<file path="src/rtl/cdc_pkg.sv">
// cdc_pkg: shared state encoding and limits for the toggle-handshake CDC source
package cdc_pkg;
    typedef enum logic {IDLE, WAIT_ACK} state_t;
    localparam int SYNC_STAGES_MIN = 2;
    localparam int SYNC_STAGES_MAX = 4;
    localparam int TIMEOUT_CYCLES_DEF = 1024;
endpackage

</file>
<file path="src/rtl/sync_nff_bit.sv">
// sync_nff_bit: single-bit STAGES-deep flop synchronizer, sync reset to 0
module sync_nff_bit #(
    parameter int STAGES = 2
) (
    input  logic clkin,
    input  logic rst_in,
    input  logic d,
    output logic q
);
    logic [STAGES-1:0] ff;
    always_ff @(posedge clkin)
        if (rst_in) ff <= '0;
        else ff <= {ff[STAGES-2:0], d};
    assign q = ff[STAGES-1];
endmodule

</file>
<file path="src/rtl/cdc_handshake_tx.sv">
// cdc_handshake_tx: two-phase req/ack CDC source controller; CDC_TIMEOUT_EN adds a sticky ack watchdog
module cdc_handshake_tx import cdc_pkg::*; #(
    parameter int WIDTH = 8,
    parameter int SYNC_STAGES = 2,
    parameter int TIMEOUT_CYCLES = TIMEOUT_CYCLES_DEF
) (
    input  logic             clkin,
    input  logic             rst_in,
    input  logic [WIDTH-1:0] s_data_in,
    input  logic             s_valid_in,
    output logic             s_ready_out,
    output logic [WIDTH-1:0] xfer_data_out,
    output logic             xfer_req_out,
    input  logic             xfer_ack_in,
    output logic             busy_out,
    output logic             done_out
`ifdef CDC_TIMEOUT_EN
    ,
    output logic             timeout_err_out
`endif
);
    state_t state, state_nxt;
    logic ack_sync, accept, complete;
    if (SYNC_STAGES < SYNC_STAGES_MIN || SYNC_STAGES > SYNC_STAGES_MAX) begin : g_bad_stages
        $error("SYNC_STAGES out of range 2..4");
    end
    if (TIMEOUT_CYCLES < 1) begin : g_bad_timeout
        $error("TIMEOUT_CYCLES must be positive");
    end
    sync_nff_bit #(.STAGES(SYNC_STAGES)) u_ack_sync (
        .clkin(clkin),
        .rst_in(rst_in),
        .d(xfer_ack_in),
        .q(ack_sync)
    );
    always_comb begin
        s_ready_out = (state == IDLE);
        busy_out = (state == WAIT_ACK);
        accept = s_ready_out && s_valid_in;
        // level compare, so a duplicate ack toggle seen in IDLE is harmless
        complete = busy_out && (ack_sync == xfer_req_out);
        state_nxt = accept ? WAIT_ACK : complete ? IDLE : state;
    end
    always_ff @(posedge clkin) begin
        if (rst_in) begin
            state <= IDLE;
            xfer_data_out <= '0;
            xfer_req_out <= 1'b0;
            done_out <= 1'b0;
        end else begin
            state <= state_nxt;
            done_out <= complete;
            if (accept) begin
                xfer_data_out <= s_data_in;
                xfer_req_out <= ~xfer_req_out;
            end
        end
    end
`ifdef CDC_TIMEOUT_EN
    localparam int CW = $clog2(TIMEOUT_CYCLES + 1);
    logic [CW-1:0] wait_cnt;
    always_ff @(posedge clkin) begin
        if (rst_in) begin
            wait_cnt <= '0;
            timeout_err_out <= 1'b0;
        end else begin
            if (accept) wait_cnt <= '0;
            else if (busy_out && wait_cnt != CW'(TIMEOUT_CYCLES)) wait_cnt <= wait_cnt + 1'b1;
            if (wait_cnt == CW'(TIMEOUT_CYCLES)) timeout_err_out <= 1'b1;
        end
    end
`endif
endmodule

</file>
<file path="config.mk">
export PLATFORM = asap7
export DESIGN_NAME = cdc_handshake_tx
export DESIGN_NICKNAME = d
export VERILOG_FILES = /design/src/rtl/cdc_pkg.sv /design/src/rtl/sync_nff_bit.sv /design/src/rtl/cdc_handshake_tx.sv
export SDC_FILE = /design/constraint.sdc
export NUM_CORES = 1
export LEC_CHECK = 0
export ABC_AREA = 1
export BUFFER_PORTS_ARGS = -buffer_cell BUFx2_ASAP7_75t_R
export CORE_MARGIN = 1.2
export CORE_UTILIZATION = 25
export CORNER = BC
export DETAILED_ROUTE_END_ITERATION = 10
export PLACE_DENSITY = 0.51
export SLEW_MARGIN = 20
export SYNTH_ARGS = -nofsm -noshare
export SYNTH_HDL_FRONTEND = slang
export SYNTH_SLANG_ARGS = --single-unit
</file>
<file path="constraint.sdc">
# times in ps, capacitances in fF
create_clock -name clkin -period 130 [get_ports clkin]
set_clock_uncertainty 5 [all_clocks]
set_input_delay 6.5 -clock clkin [delete_from_list [all_inputs] [get_ports clkin]]
set_output_delay 6.5 -clock clkin [all_outputs]
set_load 0.5 [all_outputs]
</file>
### Yosys cells after proc, flatten, opt, wreduce, memory -nomap -nowiden

Cells that the tools add are included.

* eq/ne operators: 1
* mux-type cells: 2
* bitwise gates (word level): 2
* reduce and logical (&&, ||, !) cells: 3

Operator list (number)
* logical AND 1 bit: 2
* two-way mux 1 bit: 2
* inverter 1 bit: 2
* nonzero test 2 bit: 1
* equality test 1 bit: 1

* register bits: 13
* input port bits: 12
* output and inout bits: 12
* logic and storage cells: 13

### Logic depth before layout (Yosys ltp)

Gate-level depths: netlist (run 1).

* word-level depth: 4
* mapped depth: 4
* gate-level depth less buffers: 3

### Modules after synthesis

From an unflattened synthesis (run 1), not the netlist that was laid out.

* cell total of the unflattened synthesis: 65
* area, all modules: 9.025 um^2

By module, submodules not included
* cdc_handshake_tx: instances 1, cells an instance 59, area an instance 8.048 um^2, sequential area each 3.208 um^2
* sync_nff_bit: instances 1, cells an instance 6, area an instance 0.977 um^2, sequential area each 0.583 um^2

### Least setup slack after synthesis (run 1)

OpenSTA, ideal clock, no wires.

* path type: register -> register
* start point: reg state, in the netlist busy_out
* end point: reg xfer_data_out[0]
* setup time: 15.3 ps
* arrival time: 108.0 ps
* data required time: 109.7 ps
* slack: 1.6 ps
* stages on the path, launching flop included: 5
* buffers on the path: 1
* period minus slack after synthesis: 128.4 ps
* path through: DFFHQNx1 -> NAND2x2 -> BUFx12f -> OAI21x1 -> NOR2x2

* word-level cells in the longest chain between the ends: 2

Ends and longest elaborated chain
* from (decl): RTL line cdc_handshake_tx.sv:22 `state_t state, state_nxt;`
* from (signal assigned): RTL line cdc_handshake_tx.sv:51 `state <= state_nxt;`
* inverter 1 bit: RTL line cdc_handshake_tx.sv:37 `s_ready_out = (state == IDLE);`
* logical AND 1 bit: RTL line cdc_handshake_tx.sv:39 `accept = s_ready_out && s_valid_in;`
* to (signal assigned): RTL line cdc_handshake_tx.sv:54 `xfer_data_out <= s_data_in;`
* to (decl): RTL line cdc_handshake_tx.sv:12 `output logic [WIDTH-1:0] xfer_data_out,`

Every way passes these cells.
A chain may end at the register's enable or synchronous reset.

### Worst setup path after layout (run 1)

* start point: reg state, in the netlist busy_out
* end point: out busy_out

RTL lines
* to (decl): RTL line cdc_handshake_tx.sv:15 `output logic busy_out,`

No word-level cell between the ends.

==> out/results.ini, run 1 <==
[floorplan]
io_pins = 24
design.die.area_um2 = 68.6
fp.dieH_um = 8.28
start_util_pct = 26.1
placementRows = 21
core_area_um2 = 33.1
die_x_um = 8.28

[power_and_ir_drop]
vdd_drop_max_mv = 12.1
p_total_mw = 0.366
p_leak_nw = 7.50
p_per_area_nw_per_um2 = 27100

[synthesis]
synth_comb_area_leader = simple AND/OR/NAND/NOR gates
yosysTopAreaCellShare_pct = 43.8
synthAdderAreaFrac_pct = 0
syn_area_per_cell_um2 = 0.135
synth-seq-cells = 13
synth_cell_types = 14
synth_top_area_cell = DFFHQNx1
postSynthCellCount = 64
synth_xor_area_share_pct = 1.85
synthTopCellsByArea = DFFHQNx1 44%, OAI21x1 15%, NOR2x1 10%
syn_area_um2 = 8.65
ys_seq_area_share_pct = 43.8
synth-compound-area-share_pct = 17.5
synth_warnings = 1
synthSimpleGateAreaFrac_pct = 25.1
syn_nets = 76

[final_layout]
seqCellArea_um2 = 3.81
instances_no_fill = 158
fin_util_pct = 40.8
finalNetCount = 129
diodes = 0
multi_input_area_um2 = 3.85
area_delta_synth_final_pct = 56.2
drive_gt1_share_pct = 59.5
fillers = 190

[timing]
timing.max_slew.rel_slack_pct = 81.7
rsz0062_at_grt = false
worst-slew-pin-transition_ps = 58.6
fmax_mhz = 8030
fin_crit_sh_pct = 95.8
finalWorstSetupSlack_ps = 5.42
hold_violations = 0
maxSlewViolCount = 0
setup_viol = 0
finalSetupTns_ps = 0
period_needed_ps = 125

[setup_path]
cp-end-kind = output pin
required_ps = 119
crit_fanout = 3
cp_cell_sequence = BUFx3 -> INVx3 -> BUFx2
path_buf_inv = 3
crit_path_start_kind = flop
max_stage_delay_ps = 46
cp_top_family = flip-flops
reg2reg_slack_ps = 6
slowest_stage = DFFHQNx1
worstPathArrival_ps = 113
critical_path_class = reg -> out

[place]
pre_cts_slack_ps = 9.06
port_buffers = 23
placed_cells = 128
dp_hpwl_um = 112
place_congestion = 0.447

[drt]
post-route-drc-count = 0
drt_wl_total_um = 145
first_pass_iters = 2
avgViaCountPerCell = 4.09
wirelength_m2_um = 55
vias = 646
m4WireLength_um = 15
wl_per_cell_um = 0.918
drt-initial-drc-count = 20
antenna_left = 0
wl_m3_um = 60

[clock_network]
cts_tree = done
htreeDepth = 1
clk_latency_ps = 30
clk_pin_slew_ps = 17
clk_root_buffer_cell = BUFx2
numCtsBuffers = 3
cts.sinks = 13
cts_buffer_depth = 2

[grt]
grt_pass1_vias = 689
grt_start_max_net_pins = 18
grt_pass1_wl_um = 273
grtUsageTotal_pct = 3.08
overflow = 0

[run]
cap_violations = 0

[min_path]
hold_class = in -> reg

[outcome]
status = complete, no violations

==> cell families (layout without fill, tap and decap cells) <==
| logic type | Yosys count | count (layout) |
|---|---|---|
| buf+inv | 15 | 67 |
| compound gates | 13 | 13 |
| xor+xnor | 1 | 1 |
| flops | 13 | 13 |
| simple gates | 22 | 22 |
==> flip-flops by register name, indices dropped and copies added (netlist names) <==
name           cells
busy_out           1
done_out           1
u_ack_sync.ff      2
xfer_data_out      8
xfer_req_out       1
==> worst register-to-register path, delay by kind of cell, from the launching register on <==
kind                   cells  stage delay, ps
AND/OR/NAND/NOR            2              42
AO/OA/AOI/OAI              1              13
buffers and inverters      1              13
flip-flops                 1              45
==> worst paths after layout <==
| check | start | to | cells after the start |
|---|---|---|---|
| min reg2reg | u_ack_sync.ff[0]$_SDFF_PP0_ | u_ack_sync.ff[1]$_SDFF_PP0_ | 1 |
| min | s_valid_in | busy_out$_SDFFE_PP0P_ | 4 |
| max | busy_out$_SDFFE_PP0P_ | busy_out | 3 |
| max reg2reg | busy_out$_SDFFE_PP0P_ | xfer_data_out[1]$_SDFFE_PP0P_ | 4 |
==> what timing repair did <==
action | CTS | global route
setup endpoints to repair | 1 | 1
setup buffers | 1 | 3
pin swaps | 0 | 0
hold endpoints to repair | 12 | 0
cloned | 0 | 0
hold buffers | 22 | 0
resized for setup | 1 | 1
==> through the flow <==
stage | area (um^2) | hold WS [ps]
floorplan | 8.65 | -3.29
global placement | 11.2 | 13.8
detailed placement | 11.2 | 14.1
CTS | 13.2 | 1.02
global route | 13.5 | 1.49
finish | 13.5 | 1.84
==> layout by cell type (no fill, tap or decap) <==
cell type   n
BUFx2      49
DFFHQNx1   12
INVx1      11
OAI21x1    11
NOR2x1     10
AND2x2      8
BUFx3       5
AOI21x1     2
INVx3       1
NAND2x2     1
INVx2       1
AND2x4      1
NOR2x2      1
NOR3x1      1
XNOR2x2     1
DFFHQNx2    1
==> where the power goes <==
part	internal, mW	switching [mW]
sequential	0.165	0.00788
clock	0.0409	0.0487
combinational	0.0588	0.0441
==> Yosys cell counts <==
master    instances
NAND2x2           1
XNOR2x2           1
INVx2             2
OAI21x1          11
DFFHQNx1         13
AND2x4            1
BUFx6f            1
INVx1            11
AND2x2            8
NOR3x1            1
AOI21x1           2
NOR2x2            1
NOR2x1           10
BUFx12f           1
==> per-layer routing <==
layer,global-route usage [%],vias to the layer above,part of all wire [%]
M4,1.51,14,10
M5,2.07,0,9.0
M7,0,-,0
M6,0,0,0
M2,6.48,312,38
M3,5.25,26,41
M1,-,294,-
==> layout make-up <==
| class | instances | share of cell area (%) |
|---|---|---|
| repair buffers | 50 | 27.5 |
| well taps | 42 | 9.07 |
| inverters | 13 | 4.54 |
| multi-input cells | 36 | 28.5 |
| flip-flops and latches | 13 | 28.2 |
| clock buffers | 4 | 2.16 |
Power figures use the tool's default switching activity.
==> run 2, diff against run 1 <==
--- a/config.mk
+++ b/config.mk
@@ -7,6 +7,7 @@
 export LEC_CHECK = 0
 export ABC_AREA = 1
 export BUFFER_PORTS_ARGS = -buffer_cell BUFx2_ASAP7_75t_R
+export CAP_MARGIN = 20
 export CORE_MARGIN = 1.2
 export CORE_UTILIZATION = 25
 export CORNER = BC
==> constraint.sdc (replaced) <==
# times in ps, capacitances in fF
create_clock -name clkin -period 160 [get_ports clkin]
set_clock_uncertainty 5 [all_clocks]
set_input_delay 8 -clock clkin [delete_from_list [all_inputs] [get_ports clkin]]
set_output_delay 8 -clock clkin [all_outputs]
set_load 0.5 [all_outputs]
==> run 2 against run 1 <==
  * Global-route usage is 0.20 points lower
  * Sequential power down 18%
  * Wire length fell by 2.8%
  * Critical path type is now reg -> reg
==> out/results.ini, run 2 (synthesized netlist as in run 1, its figures left out) <==
[timing]
worst-slew-pin-transition_ps = 61.6  ; +3.01 ps
finalSetupTns_ps = 0  ; unchanged
period_needed_ps = 137
timing.max_slew.rel_slack_pct = 80.7  ; -0.94 points
fmax_mhz = 7310
holdWs_ps = 2.59  ; +0.750 ps
maxSlewViolCount = 0  ; unchanged
hold_violations = 0  ; unchanged
setup_viol = 0  ; unchanged
fin_crit_sh_pct = 85.5
rsz0062_at_grt = false

[clock_network]
cts_buffer_depth = 2  ; unchanged
holdBufCountCts = 22  ; unchanged
cts.sinks = 13  ; unchanged
cts_tree = done
clk_latency_ps = 30  ; about the same
clk_root_buffer_cell = BUFx2
cts_setup_buffers = 0  ; -1
clk_pin_slew_ps = 17  ; about the same
cts-resized-gates = 0  ; -1
numCtsBuffers = 3  ; unchanged
htreeDepth = 1  ; unchanged

[power_and_ir_drop]
p_leak_nw = 6.99  ; -6.7%
power_frac_comb_pct = 26.1  ; -2.0 points
internal_power_mw = 0.210  ; -21%
p_per_area_nw_per_um2 = 22200  ; -18%
pwr-share-clk_pct = 24.8  ; +0.3 points
vdd_drop_max_mv = 13.6  ; +13%
power_switching_mw = 0.0792  ; -21%
power_frac_seq_pct = 49.1  ; +1.7 points
p_sw_share_pct = 27.4  ; -0.13 points

[grt]
grtUsageTotal_pct = 2.88  ; -0.20 points
grt_pass1_vias = 614  ; -11%
grt_pass1_wl_um = 245  ; -10%
grt_start_max_net_pins = 18  ; unchanged
overflow = 0  ; unchanged

[drt]
post-route-drc-count = 0  ; unchanged
wl_per_cell_um = 0.922  ; +0.42%
wirelength_m2_um = 56  ; +1.8%
m4WireLength_um = 16  ; +6.7%
wl_m3_um = 55  ; -8.3%
first_pass_iters = 2  ; unchanged
drt-initial-drc-count = 5  ; -75%
drt_wl_total_um = 141  ; -2.8%
avgViaCountPerCell = 4.03  ; -1.4%
antenna_left = 0  ; unchanged
vias = 617  ; -4.5%

[final_layout]
final_common_cell = BUFx2
fin_util_pct = 39.4  ; -1.4 points
reg.largest.list = xfer_data_out: 8 flops, u_ack_sync.ff: 2 flops
largest_reg_flops = 8  ; unchanged
mostFrequentLayoutCells = 49 x BUFx2, 13 x DFFHQNx1, 11 x INVx1, 11 x OAI21x1, 10 x NOR2x1
area_delta_synth_final_pct = 50.8
instances_no_fill = 153  ; -3.2%
diodes = 0  ; unchanged
finalNetCount = 124  ; -3.9%
drive_gt1_share_pct = 56.8  ; -2.7 points
top_register = xfer_data_out

[setup_path]
cp_top_family = flip-flops
reg2regPathDepth = 4  ; unchanged
path_buf_inv = 1  ; -2
cp_cell_sequence = NAND2x2 -> OAI21x1 -> NOR2x1 -> BUFx2
required_ps = 180  ; +61 ps
crit_path_start_kind = flop
crit_fanout = 17  ; +14
cp-end-kind = flop
crit_cells = 4  ; +1
slowest_stage = DFFHQNx1
worstPathArrival_ps = 157  ; +43 ps
critical_path_class = reg -> reg
max_stage_delay_ps = 52  ; +7 ps
reg2reg_slack_ps = 23  ; +17 ps

[floorplan]
core_area_um2 = 33.1  ; unchanged
start_util_pct = 26.1  ; unchanged
design.die.area_um2 = 68.6  ; unchanged
fp.dieH_um = 8.28  ; unchanged
die_x_um = 8.28  ; unchanged
io_pins = 24  ; unchanged
placementRows = 21  ; unchanged

[place]
place_congestion = 0.447  ; about the same
dp_hpwl_um = 109  ; -2.3%
placed_cells = 127  ; -0.78%
port_buffers = 23  ; unchanged

[min_path]
hold_class = in -> reg
hold_path_depth = 4  ; unchanged

[outcome]
status = complete, no violations

[run]
cap_violations = 0  ; unchanged

run 2: cell count changes in the layout (fill, tap and decap cells not counted):
cell,change
INVx2,+1
DFFHQNx2,-1
DFFHQNx1,+1
BUFx3,-5
INVx3,-1
run 2: worst min-delay path, cell delays in order:
cell and delay, ps:
BUFx2 10, BUFx2 16, OAI21x1 10, AOI21x1 6
run 2: power groups by stage:
stage / combinational [mW] / clock, mW / sequential (mW)
6_report: 0.0754 / 0.0716 / 0.142
3_3_place_gp: 0.0642 / 0 / 0.146
5_1_grt: 0.0802 / 0.0784 / 0.142
4_1_cts: 0.0767 / 0.0747 / 0.142
2_1_floorplan: 0.0484 / 0 / 0.145
3_5_place_dp: 0.0647 / 0 / 0.146
run 2: metal layers:
metal	up-vias	track usage, %	share of wire [%]
M1	284	-	-
M2	291	5.82	40
M3	30	4.51	39
M4	12	1.93	11
M5	0	2.20	9.2
M6	0	0	0
M7	-	0	0
run 2: final cells by class:
class / count / area, um^2
sequential: 13 / 3.79
timing repair buffer: 45 / 3.28
inverter: 13 / 0.598
clock buffer: 4 / 0.292
fill: 194 / 20.0
tap: 42 / 1.22
multi-input combinational: 36 / 3.85
run 2: worst paths after layout:
path,startpoint,end
worst max register to register,busy_out$_SDFFE_PP0P_,xfer_data_out[1]$_SDFFE_PP0P_
worst min register to register,u_ack_sync.ff[0]$_SDFF_PP0_,u_ack_sync.ff[1]$_SDFF_PP0_
worst min-delay path,s_valid_in,busy_out$_SDFFE_PP0P_
worst max-delay path,busy_out$_SDFFE_PP0P_,xfer_data_out[1]$_SDFFE_PP0P_
run 2: metrics by stage:
stage	total power, mW	setup WS (ps)	area [um^2]
global placement	0.210	28.4	11.1
global route	0.301	17.3	13.0
floorplan	0.194	31.6	8.65
finish	0.289	23.3	13.0
CTS	0.293	21.7	13.0
detailed placement	0.211	26.3	11.1
==> run 3, diff against run 2 <==
--- a/config.mk
+++ b/config.mk
@@ -12,6 +12,7 @@
 export CORE_UTILIZATION = 25
 export CORNER = BC
 export DETAILED_ROUTE_END_ITERATION = 10
+export HOLD_SLACK_MARGIN = 6.0
 export PLACE_DENSITY = 0.51
 export SLEW_MARGIN = 20
 export SYNTH_ARGS = -nofsm -noshare
==> constraint.sdc (replaced) <==
# times in ps, capacitances in fF
create_clock -name clkin -period 160 [get_ports clkin]
set_clock_uncertainty 5 [all_clocks]
set_input_delay 24 -clock clkin [delete_from_list [all_inputs] [get_ports clkin]]
set_output_delay 24 -clock clkin [all_outputs]
set_load 0.5 [all_outputs]
==> run 3 against run 2 <==
  * Critical path depth fell by 2
  * Register-to-register slack improved by 6 ps
  * Utilization fell by 2.4 points
  * Sequential power barely moved
  * Design area fell by 6.2%
  * Cell count fell by 7.2%
  * Flip-flop and latch count did not move
  * Sequential share of layout area rose by 1.9 points
  * Clock-buffer cell count did not move
==> out/results.ini, run 3 (synthesized netlist as in run 1, its figures left out) <==
[floorplan]
start_util_pct = 26.1  ; unchanged
placementRows = 21  ; unchanged
fp.dieH_um = 8.28  ; unchanged
design.die.area_um2 = 68.6  ; unchanged
core_area_um2 = 33.1  ; unchanged
io_pins = 24  ; unchanged
die_x_um = 8.28  ; unchanged

[drt]
post-route-drc-count = 0  ; unchanged
first_pass_iters = 2  ; unchanged
antenna_left = 0  ; unchanged
drt-initial-drc-count = 4  ; -1
drt_wl_total_um = 139  ; -1.4%
avgViaCountPerCell = 4.02  ; -0.29%
wl_per_cell_um = 0.979  ; +6.2%
vias = 571  ; -7.5%

[setup_path]
cp-end-kind = output pin
required_ps = 131  ; -49 ps
critical_path_class = reg -> out
worstPathArrival_ps = 118  ; -39 ps
crit_path_start_kind = flop
crit_fanout = 4  ; -13

[power_and_ir_drop]
p_leak_nw = 6.51  ; -6.9%
vdd_drop_max_mv = 13.2  ; -2.8%
p_total_mw = 0.283  ; -2.1%
p_per_area_nw_per_um2 = 23100  ; +4.3%

[outcome]
status = complete, no violations

[timing]
rsz0062_at_grt = false
maxSlewViolCount = 0  ; unchanged
timing.max_slew.rel_slack_pct = 80.8  ; about the same
worst-slew-pin-transition_ps = 61.6  ; -0.0847 ps
hold_violations = 0  ; unchanged
finalSetupTns_ps = 0  ; unchanged
period_needed_ps = 147  ; +9.89 ps
fmax_mhz = 6820  ; -6.7%
fin_crit_sh_pct = 91.7  ; +6.2 points
setup_viol = 0  ; unchanged

[clock_network]
cts-resized-gates = 0  ; unchanged
cts.sinks = 13  ; unchanged
numCtsBuffers = 3  ; unchanged
cts_buffer_depth = 2  ; unchanged
htreeDepth = 1  ; unchanged
clk_root_buffer_cell = BUFx2
clk_latency_ps = 30  ; about the same
clk_pin_slew_ps = 17  ; about the same
cts_setup_buffers = 0  ; unchanged
cts_tree = done

[run]
cap_violations = 0  ; unchanged

[grt]
overflow = 0  ; unchanged
grt_start_max_net_pins = 18  ; unchanged
grt_pass1_wl_um = 235  ; -4.1%
grt_pass1_vias = 577  ; -6.0%
grtUsageTotal_pct = 2.79  ; -0.085 points

[final_layout]
largest_reg_flops = 8  ; unchanged
multi_input_area_um2 = 3.85  ; unchanged
final_common_cell = BUFx2
area_delta_synth_final_pct = 41.5
top_register = xfer_data_out
drive_gt1_share_pct = 52.0  ; -4.8 points
reg.largest.list = xfer_data_out: 8 flops, u_ack_sync.ff: 2 flops
fillers = 182  ; -6.2%
diodes = 0  ; unchanged
mostFrequentLayoutCells = 38 x BUFx2, 13 x DFFHQNx1, 11 x INVx1, 11 x OAI21x1, 10 x NOR2x1
finalNetCount = 113  ; -8.9%
seqCellArea_um2 = 3.79  ; unchanged

[place]
port_buffers = 23  ; unchanged
place_congestion = 0.447  ; unchanged
dp_hpwl_um = 109  ; unchanged

[min_path]
hold_class = in -> reg

## run 3: stage by stage
step | std cells | util, % | hold slack (ps) | setup WS [ps] | area [um^2]
3_3_place_gp | 127 | 33.7 | 27.8 | 28.4 | 11.1
6_report | 142 | 37.0 | 8.83 | 13.4 | 12.2
5_1_grt | 142 | 37.0 | 7.80 | 7.45 | 12.2
4_1_cts | 142 | 37.0 | 8.10 | 11.6 | 12.2
3_5_place_dp | 127 | 33.7 | 28.3 | 26.3 | 11.1
2_1_floorplan | 64 | - | 14.2 | 31.6 | 8.65
## run 3: timing repair
action	CTS	global route
endpoints found under the hold margin	12	0
hold buffers	11	0
endpoints found under the setup margin	0	0
## run 3: report_power, final
group          internal (mW)  leakage (nW)  total (mW)  switching (mW)
Clock                 0.0332         0.174      0.0716          0.0384
Sequential             0.134          2.09       0.142         0.00772
Combinational         0.0377          4.25      0.0694          0.0317
## run 3: worst max-delay path, stage by stage (launching register included)
cell and delay [ps]:
DFFHQNx1 54, INVx2 16, BUFx2 17
## run 3: area by class of cell
class,count,area share [%]
clock buffers,4,2.38
inverters,13,4.89
multi-input cells,36,31.5
flip-flops and latches,13,31.0
well taps,42,10.0
repair buffers,34,20.3
## run 3: per-layer routing
layer	wire length [um]	up-vias	GRT usage (%)
M4	16	12	1.87
M7	0	-	0
M1	-	262	-
M3	51	28	4.23
M5	15	0	2.32
M2	55	269	5.66
M6	0	0	0
## run 3: worst paths after layout
| kind | to | cells past startpoint | startpoint | slack [ps] |
|---|---|---|---|---|
| hold / removal | u_ack_sync.ff[1]$_SDFF_PP0_ | 3 | rst_in | 9 |
| hold reg to reg | u_ack_sync.ff[1]$_SDFF_PP0_ | 1 | u_ack_sync.ff[0]$_SDFF_PP0_ | 28 |
| setup / recovery | busy_out | 2 | busy_out$_SDFFE_PP0P_ | 13 |
| setup reg to reg | xfer_data_out[6]$_SDFFE_PP0P_ | 3 | busy_out$_SDFFE_PP0P_ | 29 |
